===== src/rtl/periodic_pkg.sv =====
// Shared address map, command bit positions and restart-sequencer states for periodic_ctrl.
package periodic_pkg;

    localparam logic [3:0] ADDR_MASK   = 4'h8;
    localparam logic [3:0] ADDR_PRE_LO = 4'h9;
    localparam logic [3:0] ADDR_PRE_HI = 4'hA;
    localparam logic [3:0] ADDR_CMD    = 4'hB;
    localparam logic [3:0] ADDR_STATUS = 4'hC;

    localparam int CMD_RESTART   = 0;
    localparam int CMD_PRESC_CLR = 1;

    typedef enum logic [1:0] {
        ST_IDLE,
        ST_SEQ,
        ST_DONE
    } state_t;

endpackage


===== src/rtl/periodic_ctrl_if.sv =====
// Register write/read bus of periodic_ctrl; writes complete when wr && wr_ready.
interface periodic_ctrl_if;
    logic       wr;
    logic [3:0] wr_addr;
    logic [7:0] wr_data;
    logic       wr_ready;
    logic [3:0] rd_addr;
    logic [7:0] rd_data;

    modport master (output wr, wr_addr, wr_data, rd_addr, input wr_ready, rd_data);
    modport slave  (input wr, wr_addr, wr_data, rd_addr, output wr_ready, rd_data);
endinterface


===== src/rtl/periodic_prescaler.sv =====
// Down-counting prescaler producing the shared enable tick; tick is combinational from the count.
// clr reloads the count without a tick; hold freezes it (clr takes priority).
module periodic_prescaler #(
    parameter logic [15:0] PRESCALE_RESET = 16'd0
) (
    input  logic        clock,
    input  logic        reset_n,
    input  logic [15:0] prescale,
    input  logic        clr,
    input  logic        hold,
    output logic        tick
);
    logic [15:0] cnt;

    assign tick = (cnt == 16'd0) && !clr && !hold;

    always_ff @(posedge clock or negedge reset_n) begin
        if (!reset_n) begin
            cnt <= PRESCALE_RESET;
        end else if (clr) begin
            cnt <= prescale;
        end else if (hold) begin
            cnt <= cnt;
        end else if (cnt == 16'd0) begin
            cnt <= prescale;
        end else begin
            cnt <= cnt - 16'd1;
        end
    end
endmodule


===== src/rtl/periodic_ctrl.sv =====
// Register front-end and restart sequencer for NUM_CH periodic channels; strobes registered, 1 cycle after the write.
// wr_ready drops for the whole restart sequence; the master must hold wr until it returns.
module periodic_ctrl
    import periodic_pkg::*;
#(
    parameter int          NUM_CH         = 4,
    parameter logic [15:0] PRESCALE_RESET = 16'd0
) (
    input  logic              clock,
    input  logic              reset_n,
    periodic_ctrl_if.slave    bus,
    output logic [15:0]       ch_data,
    output logic [NUM_CH-1:0] ch_set_latch,
    output logic [NUM_CH-1:0] ch_set_count,
    output logic [NUM_CH-1:0] ch_enable
);
    state_t            state, state_nxt;
    logic [1:0]        seq_idx, seq_idx_nxt;
    logic [15:0]       data_nxt;
    logic [NUM_CH-1:0] latch_nxt, count_nxt;

    logic [15:0]       shadow [4];
    logic [7:0]        staging;
    logic [NUM_CH-1:0] mask;
    logic [15:0]       prescale;

    logic              busy, accept, tick, presc_clr;
    logic [1:0]        wr_ch, rd_ch;
    logic              wr_is_ch, commit_ch, restart;

    assign busy         = (state != ST_IDLE);
    assign bus.wr_ready = !busy;
    assign accept       = bus.wr && !busy;

    assign wr_ch     = bus.wr_addr[2:1];
    assign wr_is_ch  = !bus.wr_addr[3];
    assign commit_ch = accept && wr_is_ch && bus.wr_addr[0] && (int'(wr_ch) < NUM_CH);
    assign restart   = accept && (bus.wr_addr == ADDR_CMD) && bus.wr_data[CMD_RESTART];
    // A restart ends in DONE with its own reload, so a simultaneous clear is dropped.
    assign presc_clr = accept && (bus.wr_addr == ADDR_CMD) && bus.wr_data[CMD_PRESC_CLR]
                       && !bus.wr_data[CMD_RESTART];

    always_ff @(posedge clock or negedge reset_n) begin
        if (!reset_n) begin
            for (int n = 0; n < 4; n++) shadow[n] <= '0;
            staging  <= '0;
            mask     <= '0;
            prescale <= PRESCALE_RESET;
        end else if (accept) begin
            if ((wr_is_ch && !bus.wr_addr[0]) || (bus.wr_addr == ADDR_PRE_LO))
                staging <= bus.wr_data;
            if (commit_ch)
                shadow[wr_ch] <= {bus.wr_data, staging};
            if (bus.wr_addr == ADDR_MASK)
                mask <= bus.wr_data[NUM_CH-1:0];
            if (bus.wr_addr == ADDR_PRE_HI)
                prescale <= {bus.wr_data, staging};
        end
    end

    always_comb begin
        state_nxt   = state;
        seq_idx_nxt = seq_idx;
        data_nxt    = ch_data;
        latch_nxt   = '0;
        count_nxt   = '0;
        case (state)
            ST_IDLE: begin
                if (commit_ch) begin
                    data_nxt = {bus.wr_data, staging};
                    for (int n = 0; n < NUM_CH; n++) latch_nxt[n] = (wr_ch == 2'(n));
                end else if (restart) begin
                    state_nxt    = ST_SEQ;
                    seq_idx_nxt  = 2'd0;
                    data_nxt     = shadow[0];
                    count_nxt[0] = 1'b1;
                end
            end
            ST_SEQ: begin
                if (int'(seq_idx) == NUM_CH - 1) begin
                    state_nxt = ST_DONE;
                end else begin
                    seq_idx_nxt = seq_idx + 2'd1;
                    data_nxt    = shadow[seq_idx_nxt];
                    for (int n = 0; n < NUM_CH; n++) count_nxt[n] = (seq_idx_nxt == 2'(n));
                end
            end
            ST_DONE: state_nxt = ST_IDLE;
            default: state_nxt = ST_IDLE;
        endcase
    end

    always_ff @(posedge clock or negedge reset_n) begin
        if (!reset_n) begin
            state        <= ST_IDLE;
            seq_idx      <= '0;
            ch_data      <= '0;
            ch_set_latch <= '0;
            ch_set_count <= '0;
        end else begin
            state        <= state_nxt;
            seq_idx      <= seq_idx_nxt;
            ch_data      <= data_nxt;
            ch_set_latch <= latch_nxt;
            ch_set_count <= count_nxt;
        end
    end

    // Counter frozen while sequencing, then reloaded in DONE so all channels share the first tick.
    periodic_prescaler #(.PRESCALE_RESET(PRESCALE_RESET)) u_prescaler (
        .clock    (clock),
        .reset_n  (reset_n),
        .prescale (prescale),
        .clr      (presc_clr || (state == ST_DONE)),
        .hold     (busy),
        .tick     (tick)
    );

    assign ch_enable = (tick && !busy) ? mask : '0;

    assign rd_ch = bus.rd_addr[2:1];
    always_comb begin
        bus.rd_data = '0;
        if (!bus.rd_addr[3]) begin
            if (int'(rd_ch) < NUM_CH)
                bus.rd_data = bus.rd_addr[0] ? shadow[rd_ch][15:8] : shadow[rd_ch][7:0];
        end else begin
            case (bus.rd_addr)
                ADDR_MASK:   bus.rd_data[NUM_CH-1:0] = mask;
                ADDR_PRE_LO: bus.rd_data = prescale[7:0];
                ADDR_PRE_HI: bus.rd_data = prescale[15:8];
                ADDR_STATUS: bus.rd_data = {7'd0, busy};
                default:     bus.rd_data = '0;
            endcase
        end
    end
endmodule


===== src/flat_wrapper.sv =====
// flat-port wrapper written by rule: the top's interface ports become plain ports
module periodic_ctrl_flat import periodic_pkg::*;
#(
    parameter int          NUM_CH         = 4,
    parameter logic [15:0] PRESCALE_RESET = 16'd0
)
  (clock, reset_n, ch_data, ch_set_latch, ch_set_count, ch_enable, bus_wr, bus_wr_addr, bus_wr_data, bus_rd_addr, bus_wr_ready, bus_rd_data);
  periodic_ctrl_if bus_i ();
  input  logic clock;
  input  logic reset_n;
  output logic [15:0] ch_data;
  output logic [NUM_CH-1:0] ch_set_latch;
  output logic [NUM_CH-1:0] ch_set_count;
  output logic [NUM_CH-1:0] ch_enable;
  input wire logic [$bits(bus_i.wr)-1:0] bus_wr;
  input wire logic [$bits(bus_i.wr_addr)-1:0] bus_wr_addr;
  input wire logic [$bits(bus_i.wr_data)-1:0] bus_wr_data;
  input wire logic [$bits(bus_i.rd_addr)-1:0] bus_rd_addr;
  output wire logic [$bits(bus_i.wr_ready)-1:0] bus_wr_ready;
  output wire logic [$bits(bus_i.rd_data)-1:0] bus_rd_data;
  assign bus_i.wr = bus_wr;
  assign bus_i.wr_addr = bus_wr_addr;
  assign bus_i.wr_data = bus_wr_data;
  assign bus_i.rd_addr = bus_rd_addr;
  assign bus_wr_ready = bus_i.wr_ready;
  assign bus_rd_data = bus_i.rd_data;
  periodic_ctrl #(.NUM_CH(NUM_CH), .PRESCALE_RESET(PRESCALE_RESET)) u_core (.clock(clock), .reset_n(reset_n), .bus(bus_i), .ch_data(ch_data), .ch_set_latch(ch_set_latch), .ch_set_count(ch_set_count), .ch_enable(ch_enable));
endmodule

===== config.mk =====
export PLATFORM = asap7
export DESIGN_NAME = periodic_ctrl_flat
export DESIGN_NICKNAME = d
export VERILOG_FILES = /design/src/rtl/periodic_pkg.sv /design/src/rtl/periodic_ctrl_if.sv /design/src/rtl/periodic_prescaler.sv /design/src/rtl/periodic_ctrl.sv /design/src/flat_wrapper.sv
export SDC_FILE = /design/constraint.sdc
export NUM_CORES = 1
export LEC_CHECK = 0
export BUFFER_PORTS_ARGS = -buffer_cell BUFx2_ASAP7_75t_R
export CAP_MARGIN = 20
export CORE_ASPECT_RATIO = 1.4
export CORE_UTILIZATION = 56
export CORNER = TC
export CTS_CLUSTER_DIAMETER = 20
export DETAILED_ROUTE_END_ITERATION = 7
export GPL_TIMING_DRIVEN = 0
export MAX_ROUTING_LAYER = M5
export PLACE_DENSITY_LB_ADDON = 0.12
export REMOVE_ABC_BUFFERS = 1
export SYNTH_ARGS = -nofsm -noshare
export SYNTH_HDL_FRONTEND = slang
export SYNTH_SLANG_ARGS = --single-unit

===== constraint.sdc =====
# times in ps, capacitances in fF
create_clock -name clock -period 322 [get_ports clock]
set_clock_uncertainty 15 [all_clocks]
set_input_delay 32.2 -clock clock [delete_from_list [all_inputs] [get_ports clock]]
set_output_delay 32.2 -clock clock [all_outputs]
set_load 3 [all_outputs]

==> qor.txt, run 1 <==
Outcome = finished, violations left
Failing checks = setup timing
Wire length per cell = 2.65 µm
Hold crit path type = in2reg
#FFs+latches synth = 136
CTS root buffer = BUFx4
Sequential share of power = 35.8%
Cts bufs inserted = 17
# fillers = 1150
Internal power = 1.58 mW
Clock Power Share = 20.3%
Antenna-violating nets left = 0
Vias = 9861
Final setup TNS = -1265 ps
MaxCap Viol Count = 0
Vias per inst = 7.61
Core Util, Final = 71.4%
Total grt overflow = 0
Horiz. Die Dim = 14.4 µm
Cells after Synth = 889
Diodes inserted = 0
Endpoint type of the worst setup path = output pin
Top-count cell post-synth = DFFASRHQNx1
Critical path class = reg2out
RSZ-0062 raised after global routing = true
1st-iter DRT viols = 326
Syn avg cell area = 0.136 µm²
Combined area of the multi-input logic cells = 61.4 µm²
Detail Placement HPWL = 1.99 mm
CTS tree = done
Height of the die = 19.4 µm
Ys Warns = 1
H-Tree Level Count = 4
Yosys top cell area share = 42.8%
I/O pin count = 56
Skew-Pair Late Insertion Delay = 86 ps
CTS clock-pin slew for the worst setup and hold paths = 15 ps
Share of synthesized registers carrying an async set or reset = 100%
Peak VDD IR = 0.00721 V
Vias in the first global route = 8362
Cell area after synthesis = 120 µm²
Core Region = 210 µm²
Tot GR Track Use = 19.0%
Final GP Congestion = 0.682
DP Area = 130 µm²
Fin crit share = 117%
Hold Path Cell Cnt = 4
Worst Reg-to-Reg Cells = 9
Post-synthesis sequential area ratio = 42.8%
Initial Utilization = 57.3%
Worst R2R Start = u_core.state[0]$_DFFE_PN0P_
I/O Buffers = 55
Fin. max-slew vios = 0
Pre-antenna DRT Iters = 4
Area delta synth->final = 24.6%
Die Footprint = 279 µm²
Pleak = 119 nW
Final Hold Viols = 0
Cell taking the most area after synthesis = DFFASRHQNx1
Actual slew at the worst max-slew pin = 229 ps
Net Sw Frac = 36.2%
Worst Setup Slack, final = -55.7 ps
WL final = 3.43 mm
Residual DRC = 0
Fin nets = 1176
Top FF cell, synth = DFFASRHQNx1
Slew HR = 28.5%
Sw power = 0.893 mW
First-pass GRT wire length = 4.87 mm
Pwr dens = 16400 mW/mm²
Worst path arrival time = 330 ps
Comb pwr share = 43.9%
Synth top area cells = DFFASRHQNx1 43%, NAND2x1 6.5%, OA211x2 6.4%
Final setup viols = 89
Clk buf depth = 2
Largest net degree at the start of global routing = 50
Highest Clock Rate = 2650 MHz
Ratio of cells with drive above 1 in the final layout = 39.9%
Final Cell Area = 150 µm²
Post-synth top cells = 136 x DFFASRHQNx1, 103 x INVx1, 90 x NAND2x1
Post-layout min period = 378 ps
Synth unique cells = 38
Worst EP required = 275 ps
Num rows = 63
Register area = 51.6 µm²
Hold Path Origin = bus_wr_data[2]
Worst Path Max Fanout = 4
Crit path launch = u_core.state[0]$_DFFE_PN0P_
CP startpoint kind = flip-flop
Clk sinks = 136
final timing paths:
kind                       slack (ps)                              to
max in group asynchronous         173  u_core.prescale[3]$_DFFE_PN0P_
max                               -56                    ch_enable[2]
max reg2reg                       -20   u_core.shadow[47]$_DFFE_PN0P_
min reg2reg                        43  u_core.ch_data[15]$_DFFE_PN0P_
min                                 5   u_core.shadow[42]$_DFFE_PN0P_
min in group asynchronous          17   u_core.shadow[20]$_DFFE_PN0P_
routing by layer:
| layer | global-route usage, % | vias up | wire, µm |
|---|---|---|---|
| M1 | - | 3462 | - |
| M2 | 31.1 | 5453 | 991 |
| M3 | 32.8 | 871 | 1870 |
| M4 | 3.19 | 75 | 479 |
| M5 | 3.31 | 0 | 89 |
| M6 | - | 0 | 0 |
| M7 | - | - | 0 |
cell type report:
class,instances,area share (%)
Timing Repair inverter,10,0.612
Clock buffer,25,3.13
Timing Repair Buffer,173,10.9
Tap cell,126,2.45
Tie cell,136,3.96
Multi-Input combinational cell,578,40.9
Sequential cell,136,34.3
Clock inverter,6,0.291
Inverter,105,3.40
critical path, cell delays in order (launching register included):
cell and delay, ps:
DFFASRHQNx1 59, BUFx6f 21, AND4x2 38, AND4x2 40
AO21x1 20, OR2x2 27, NOR2x1 13, BUFx3 25
layout by cell type, fill, tap and decap left out, drive strengths merged:
| master | count |
|---|---|
| NAND3 | 2 |
| AOI221 | 8 |
| OAI21 | 10 |
| DFFASRHQN | 136 |
| OR2 | 2 |
| TIEHI | 136 |
| INV | 121 |
| OA33 | 7 |
| AO21 | 73 |
| AND2 | 78 |
| OR3 | 30 |
| AO31 | 1 |
| OA31 | 1 |
| AOI22 | 3 |
| AOI21 | 20 |
| AND3 | 32 |
| NAND2 | 91 |
| AND4 | 23 |
| AND5 | 6 |
| OR4 | 3 |
| BUF | 198 |
| XOR2 | 7 |
| AO221 | 4 |
| OAI22 | 5 |
| OR5 | 3 |
| AOI211 | 8 |
| AO222 | 1 |
| NOR2 | 34 |
| AO32 | 10 |
| OA211 | 66 |
| OA21 | 50 |
cell families after synthesis:
family,synth area share (%)
AO/OA/AOI/OAI,25.0
other,0.0363
buffers and inverters,8.58
XOR/XNOR,0.932
flip-flops,42.8
AND/OR/NAND/NOR,22.6
flip-flops by register name, indices dropped and copies added, names as in the netlist:
signal and cells:
u_core.ch_data 16, u_core.ch_set_count 4, u_core.ch_set_latch 4, u_core.mask 4, u_core.prescale 16, u_core.seq_idx 2, u_core.shadow 64, u_core.staging 8
u_core.state 2, u_core.u_prescaler.cnt 16
power by group through the flow:
stage	registers, mW	logic, mW	clock network (mW)
2_1_floorplan	0.910	0.694	0
3_3_place_gp	0.957	0.831	0
3_5_place_dp	0.938	0.866	0
4_1_cts	0.880	1.02	0.502
5_1_grt	0.894	1.12	0.519
6_report	0.884	1.08	0.501
repair_timing:
action | in CTS | in global routing
gates resized for setup | 68 | 59
hold endpoints to repair | 102 | 3
pin swaps | 22 | 55
gates cloned | 4 | 10
setup buffers | 54 | 30
setup endpoints to repair | 148 | 90
hold buffers | 30 | 1
stage by stage:
step                cells  total power [mW]  setup WS [ps]  hold slack (ps)
global placement     1133              1.79           -339             43.2
detailed placement   1137              1.80           -345             43.9
floorplan             952              1.60           -197            -3.96
CTS                  1256              2.40          -55.5           0.0504
finish               1295              2.47          -55.7             4.66
global route         1295              2.53          -65.2            0.306
(Power assumes the default switching activity.)
==> run 2, diff against run 1 <==
- CORE_MARGIN: default -> 2
==> run 2 against run 1 <==
The run still ends with setup timing unresolved. Total power increased by 1.6%. Register-to-register slack got worse by 2 ps. Die area increased by 26%. Largest cell class unchanged. Setup slack got worse by 0.78 ps.
==> qor.txt, run 2 (synthesis results as in run 1) <==
Worst Path Max Fanout = 4
Vias per inst = 7.75
Worst EP required = 275 ps
Cts bufs inserted = 17
Initial Utilization = 57.5%
Worst path arrival time = 331 ps
First-pass GRT wire length = 4.94 mm
I/O Buffers = 55
Worst reg2reg path endpoint = u_core.shadow[47]$_DFFE_PN0P_
CTS tree = done
CP startpoint kind = flip-flop
Critical path class = reg2out
Ratio of cells with drive above 1 in the final layout = 40.3%
Hold_ws = 7.13 ps
Final setup viols = 79
Worst Setup Slack, final = -56.5 ps
WL final = 3.56 mm
1st-iter DRT viols = 316
Worst R2R Start = u_core.state[0]$_DFFE_PN0P_
Largest reg by FF count = u_core.shadow
CP peak stage delay = 59 ps
Diodes inserted = 0
Post-layout min period = 378 ps
Final Hold Viols = 0
Vias = 10200
Hold crit path type = in2reg
Final GP Congestion = 0.677
Core Region = 209 µm²
Area delta synth->final = 26.6%
Crit path launch = u_core.state[0]$_DFFE_PN0P_
Clk sinks = 136
CP max stage cell = DFFASRHQNx1
Cell Count, Final, Fillers Out = 1311
Pwr dens = 16400 mW/mm²
Clk buf depth = 2
Antenna-violating nets left = 0
Actual slew at the worst max-slew pin = 192 ps
Vias in the first global route = 8619
Final Cell Area = 153 µm²
Fin crit share = 118%
Fin nets = 1192
Horiz. Die Dim = 16.4 µm
Cells along the critical path = BUFx6f, AND4x2, AND4x2, AO21x1, OR2x2, NOR2x1, BUFx3
RSZ-0062 raised after global routing = true
Pre-antenna DRT Iters = 4
Die Footprint = 350 µm²
Outcome = finished, violations left
Num rows = 63
H-Tree Level Count = 4
Highest Clock Rate = 2640 MHz
Post-Place Cells = 1137
R2r setup slk = -22 ps
Max reg flops = 64
Slew HR = 40.1%
Peak VDD IR = 0.00817 V
Worst Reg-to-Reg Cells = 10
I/O pin count = 56
DP Area = 130 µm²
Endpoint type of the worst setup path = output pin
Detail Placement HPWL = 2.01 mm
Most frequent cells in the layout = 136 x DFFASRHQNx1, 136 x TIEHIx1, 96 x INVx1
Pleak = 125 nW
Residual DRC = 0
Largest net degree at the start of global routing = 54
Tot GR Track Use = 15.0%
Total grt overflow = 0
Critical Path End = ch_enable[3]
Hold Path Origin = bus_wr_data[6]
Final setup TNS = -1173 ps
Fin. max-slew vios = 0
MaxCap Viol Count = 0
Height of the die = 21.4 µm
CTS clock-pin slew for the worst setup and hold paths = 15 ps
Skew-Pair Late Insertion Delay = 86 ps
CTS root buffer = BUFx4
Failing checks = setup timing
Wire length per cell = 2.72 µm
Cell mode on critical path = AND4x2
==> run 2: area by class of cell <==
cell class	instances	area, µm²
Sequential cell	136	51.6
Fill cell	1113	56.9
Clock inverter	4	0.306
Tap cell	126	3.67
Timing Repair Buffer	189	18.6
Inverter	105	5.03
Timing Repair inverter	10	1.06
Tie cell	136	5.95
Multi-Input combinational cell	578	61.3
Clock buffer	27	5.06
==> run 2: worst max-delay path: cells and delay by family, from the launching register on <==
kind / cells / cell delay [ps]
compound gates: 1 / 21
simple gates: 4 / 117
buf+inv: 2 / 46
flops: 1 / 59
==> run 2: worst min path at each step <==
stage	slack (ps)	end	cells past startpoint
6_report	7	u_core.shadow[30]$_DFFE_PN0P_	5
5_1_grt	4	u_core.shadow[30]$_DFFE_PN0P_	5
4_1_cts	4	u_core.ch_set_latch[1]$_DFF_PN0_	4
3_5_place_dp	38	u_core.ch_set_latch[3]$_DFF_PN0_	1
3_3_place_gp	42	u_core.ch_data[15]$_DFFE_PN0P_	1
2_1_floorplan	-4	u_core.ch_data[0]$_DFFE_PN0P_	0
==> run 2: what timing repair did <==
item | 4_1_cts | 5_1_grt
setup buffers | 64 | 31
hold endpoints to repair | 99 | 0
hold buffers | 32 | 0
endpoints found under the setup margin | 148 | 101
pin swaps | 40 | 25
cloned | 3 | 16
resized for setup | 61 | 85
==> run 2: through the flow <==
stage | setup slack, ps | util (%) | power [mW]
6_report | -56.5 | 72.8 | 2.51
5_1_grt | -65.1 | 72.8 | 2.57
4_1_cts | -51.6 | 69.3 | 2.45
3_5_place_dp | -336 | 61.9 | 1.80
3_3_place_gp | -337 | 61.3 | 1.79
2_1_floorplan | -197 | - | 1.60
==> run 2: routing by layer <==
metal / track usage [%] / part of all wire [%] / vias up / wire (µm)
M7: - / 0 / - / 0
M3: 25.5 / 53 / 981 / 1900
M6: - / 0 / 0 / 0
M4: 2.94 / 14 / 119 / 490
M5: 3.35 / 3.7 / 0 / 133
M1: - / - / 3494 / -
M2: 23.7 / 29 / 5571 / 1040
==> run 2: where the power goes <==
part / switching [mW] / internal (mW) / total (mW)
Clock: 0.198 / 0.323 / 0.521
Combinational: 0.539 / 0.566 / 1.10
Sequential: 0.163 / 0.717 / 0.880
Total: 0.900 / 1.61 / 2.51
==> run 3, diff against run 2 <==
- PLACE_DENSITY_LB_ADDON: 0.12 -> 0.05
==> run 3 against run 2 <==
The run still ends with setup timing unresolved. Sequential cell count unchanged. Critical path depth unchanged. Sequential share of layout area up 0.96 points. Global-route usage down 0.39 points. Register-to-register slack better by 3 ps. Die area unchanged. Critical path type unchanged. Critical endpoint unchanged.
==> qor.txt, run 3 (synthesis results as in run 1) <==
Outcome = finished, violations left
Failing checks = setup timing
Horiz. Die Dim = 16.4 µm
1st-iter DRT viols = 359
MaxCap Viol Count = 0
# fillers = 1148
Wire length per cell = 2.58 µm
Core Region = 209 µm²
Vias = 9816
Worst Path Max Fanout = 4
Pre-CTS WS = -340 ps
H-Tree Level Count = 4
Pleak = 115 nW
Final setup TNS = -733 ps
Global routing's busiest layer = M2
Hold crit path type = in2async
I/O pin count = 56
Endpoint type of the worst setup path = output pin
Final setup viols = 39
Antenna-violating nets left = 0
M3 usage = 24.2%
Core Util, Final = 70.8%
CP startpoint kind = flip-flop
Final Hold Viols = 0
First-pass GRT wire length = 4.83 mm
Cts bufs inserted = 17
Residual DRC = 0
Max reg flops = 64
Post-Place Cells = 1137
Initial Utilization = 57.5%
Final GP Congestion = 0.662
Critical path class = reg2out
CTS tree = done
CTS clock-pin slew for the worst setup and hold paths = 15 ps
Vias in the first global route = 8425
Worst path arrival time = 336 ps
Most frequent cells in the layout = 136 x DFFASRHQNx1, 136 x TIEHIx1, 93 x INVx1
M4 Usage GRT = 2.79%
Worst EP required = 275 ps
Vias per inst = 7.63
Largest reg by FF count = u_core.shadow
Clk sinks = 136
Peak VDD IR = 0.00624 V
Diodes inserted = 0
Largest net degree at the start of global routing = 52
Hold_ws = 5.02 ps
Combined area of the multi-input logic cells = 60.1 µm²
Register area = 51.6 µm²
Height of the die = 21.4 µm
Highest Clock Rate = 2610 MHz
Total grt overflow = 0
Fin. max-slew vios = 0
CTS root buffer = BUFx4
Post-layout min period = 383 ps
M2 Use GR = 24.5%
Worst Setup Slack, final = -61.3 ps
Fin crit share = 119%
Clk buf depth = 2
Skew-Pair Late Insertion Delay = 86 ps
Actual slew at the worst max-slew pin = 183 ps
Cell Count, Final, Fillers Out = 1286
I/O Buffers = 55
Num rows = 63
Fin nets = 1166
Tot GR Track Use = 14.6%
Pre-antenna DRT Iters = 4
Detail Placement HPWL = 1.98 mm
R2r setup slk = -19 ps
Area delta synth->final = 23.1%
WL final = 3.32 mm
Die Footprint = 350 µm²
Pwr dens = 16900 mW/mm²
Slew HR = 42.8%
RSZ-0062 raised after global routing = true
Ratio of cells with drive above 1 in the final layout = 38.7%
==> run 3: cell count changes in the layout (fill, tap and decap cells not counted), sizes merged <==
cell and change:
BUF -18, AO32 +1, INV -8
==> run 3: worst max-delay path: stages (launching register included) <==
cell	delay [ps]
DFFASRHQNx1	62
BUFx6f	23
AND4x2	35
AND4x2	42
AO21x1	21
OR2x2	28
NOR2x1	13
BUFx3	24
==> run 3: path summary, 6_finish.rpt <==
check,startpoint,to,cells after the start
max,u_core.state[0]$_DFFE_PN0P_,ch_enable[3],7
min,reset_n,u_core.prescale[7]$_DFFE_PN0P_,5
max reg2reg,u_core.state[0]$_DFFE_PN0P_,u_core.u_prescaler.cnt[8]$_DFFE_PN0P_,9
min reg2reg,u_core.ch_data[15]$_DFFE_PN0P_,u_core.ch_data[15]$_DFFE_PN0P_,1
max in group asynchronous,reset_n,u_core.shadow[18]$_DFFE_PN0P_,5
min in group clock,bus_wr_addr[3],u_core.ch_data[0]$_DFFE_PN0P_,5
==> run 3: power breakdown <==
group	total [mW]	leakage [nW]	internal (mW)	switching [mW]
Combinational	1.08	83.0	0.559	0.520
Clock	0.552	8.45	0.357	0.196
Sequential	0.876	24.0	0.717	0.158
Total	2.51	115	1.63	0.874
==> run 3: what timing repair did <==
item / 4_1_cts / 5_1_grt
pin swaps: 39 / 33
resized for setup: 58 / 23
hold endpoints to repair: 98 / 0
setup endpoints to repair: 147 / 89
cloned: 5 / 4
hold buffers: 30 / 0
setup buffers: 64 / 15
==> run 3: final cells by class <==
class / instances / share of cell area [%]
repair buffers: 168 / 10.7
inverters: 105 / 3.37
clock buffers: 30 / 3.80
repair inverters: 4 / 0.246
tie cells: 136 / 4.01
flip-flops and latches: 136 / 34.8
multi-input cells: 579 / 40.5
clock inverters: 2 / 0.108
well taps: 126 / 2.48
==> run 3: metrics by stage <==
step,total power [mW],instance area (µm²)
floorplan,1.60,121
CTS,2.46,146
detailed placement,1.80,130
finish,2.51,148
global placement,1.78,128
global route,2.58,148
==> run 3: routing by layer <==
| layer | up-vias | routed length (µm) |
|---|---|---|
| M7 | - | 0 |
| M6 | 0 | 0 |
| M5 | 0 | 83 |
| M4 | 89 | 447 |
| M3 | 853 | 1750 |
| M2 | 5427 | 1040 |
| M1 | 3447 | - |
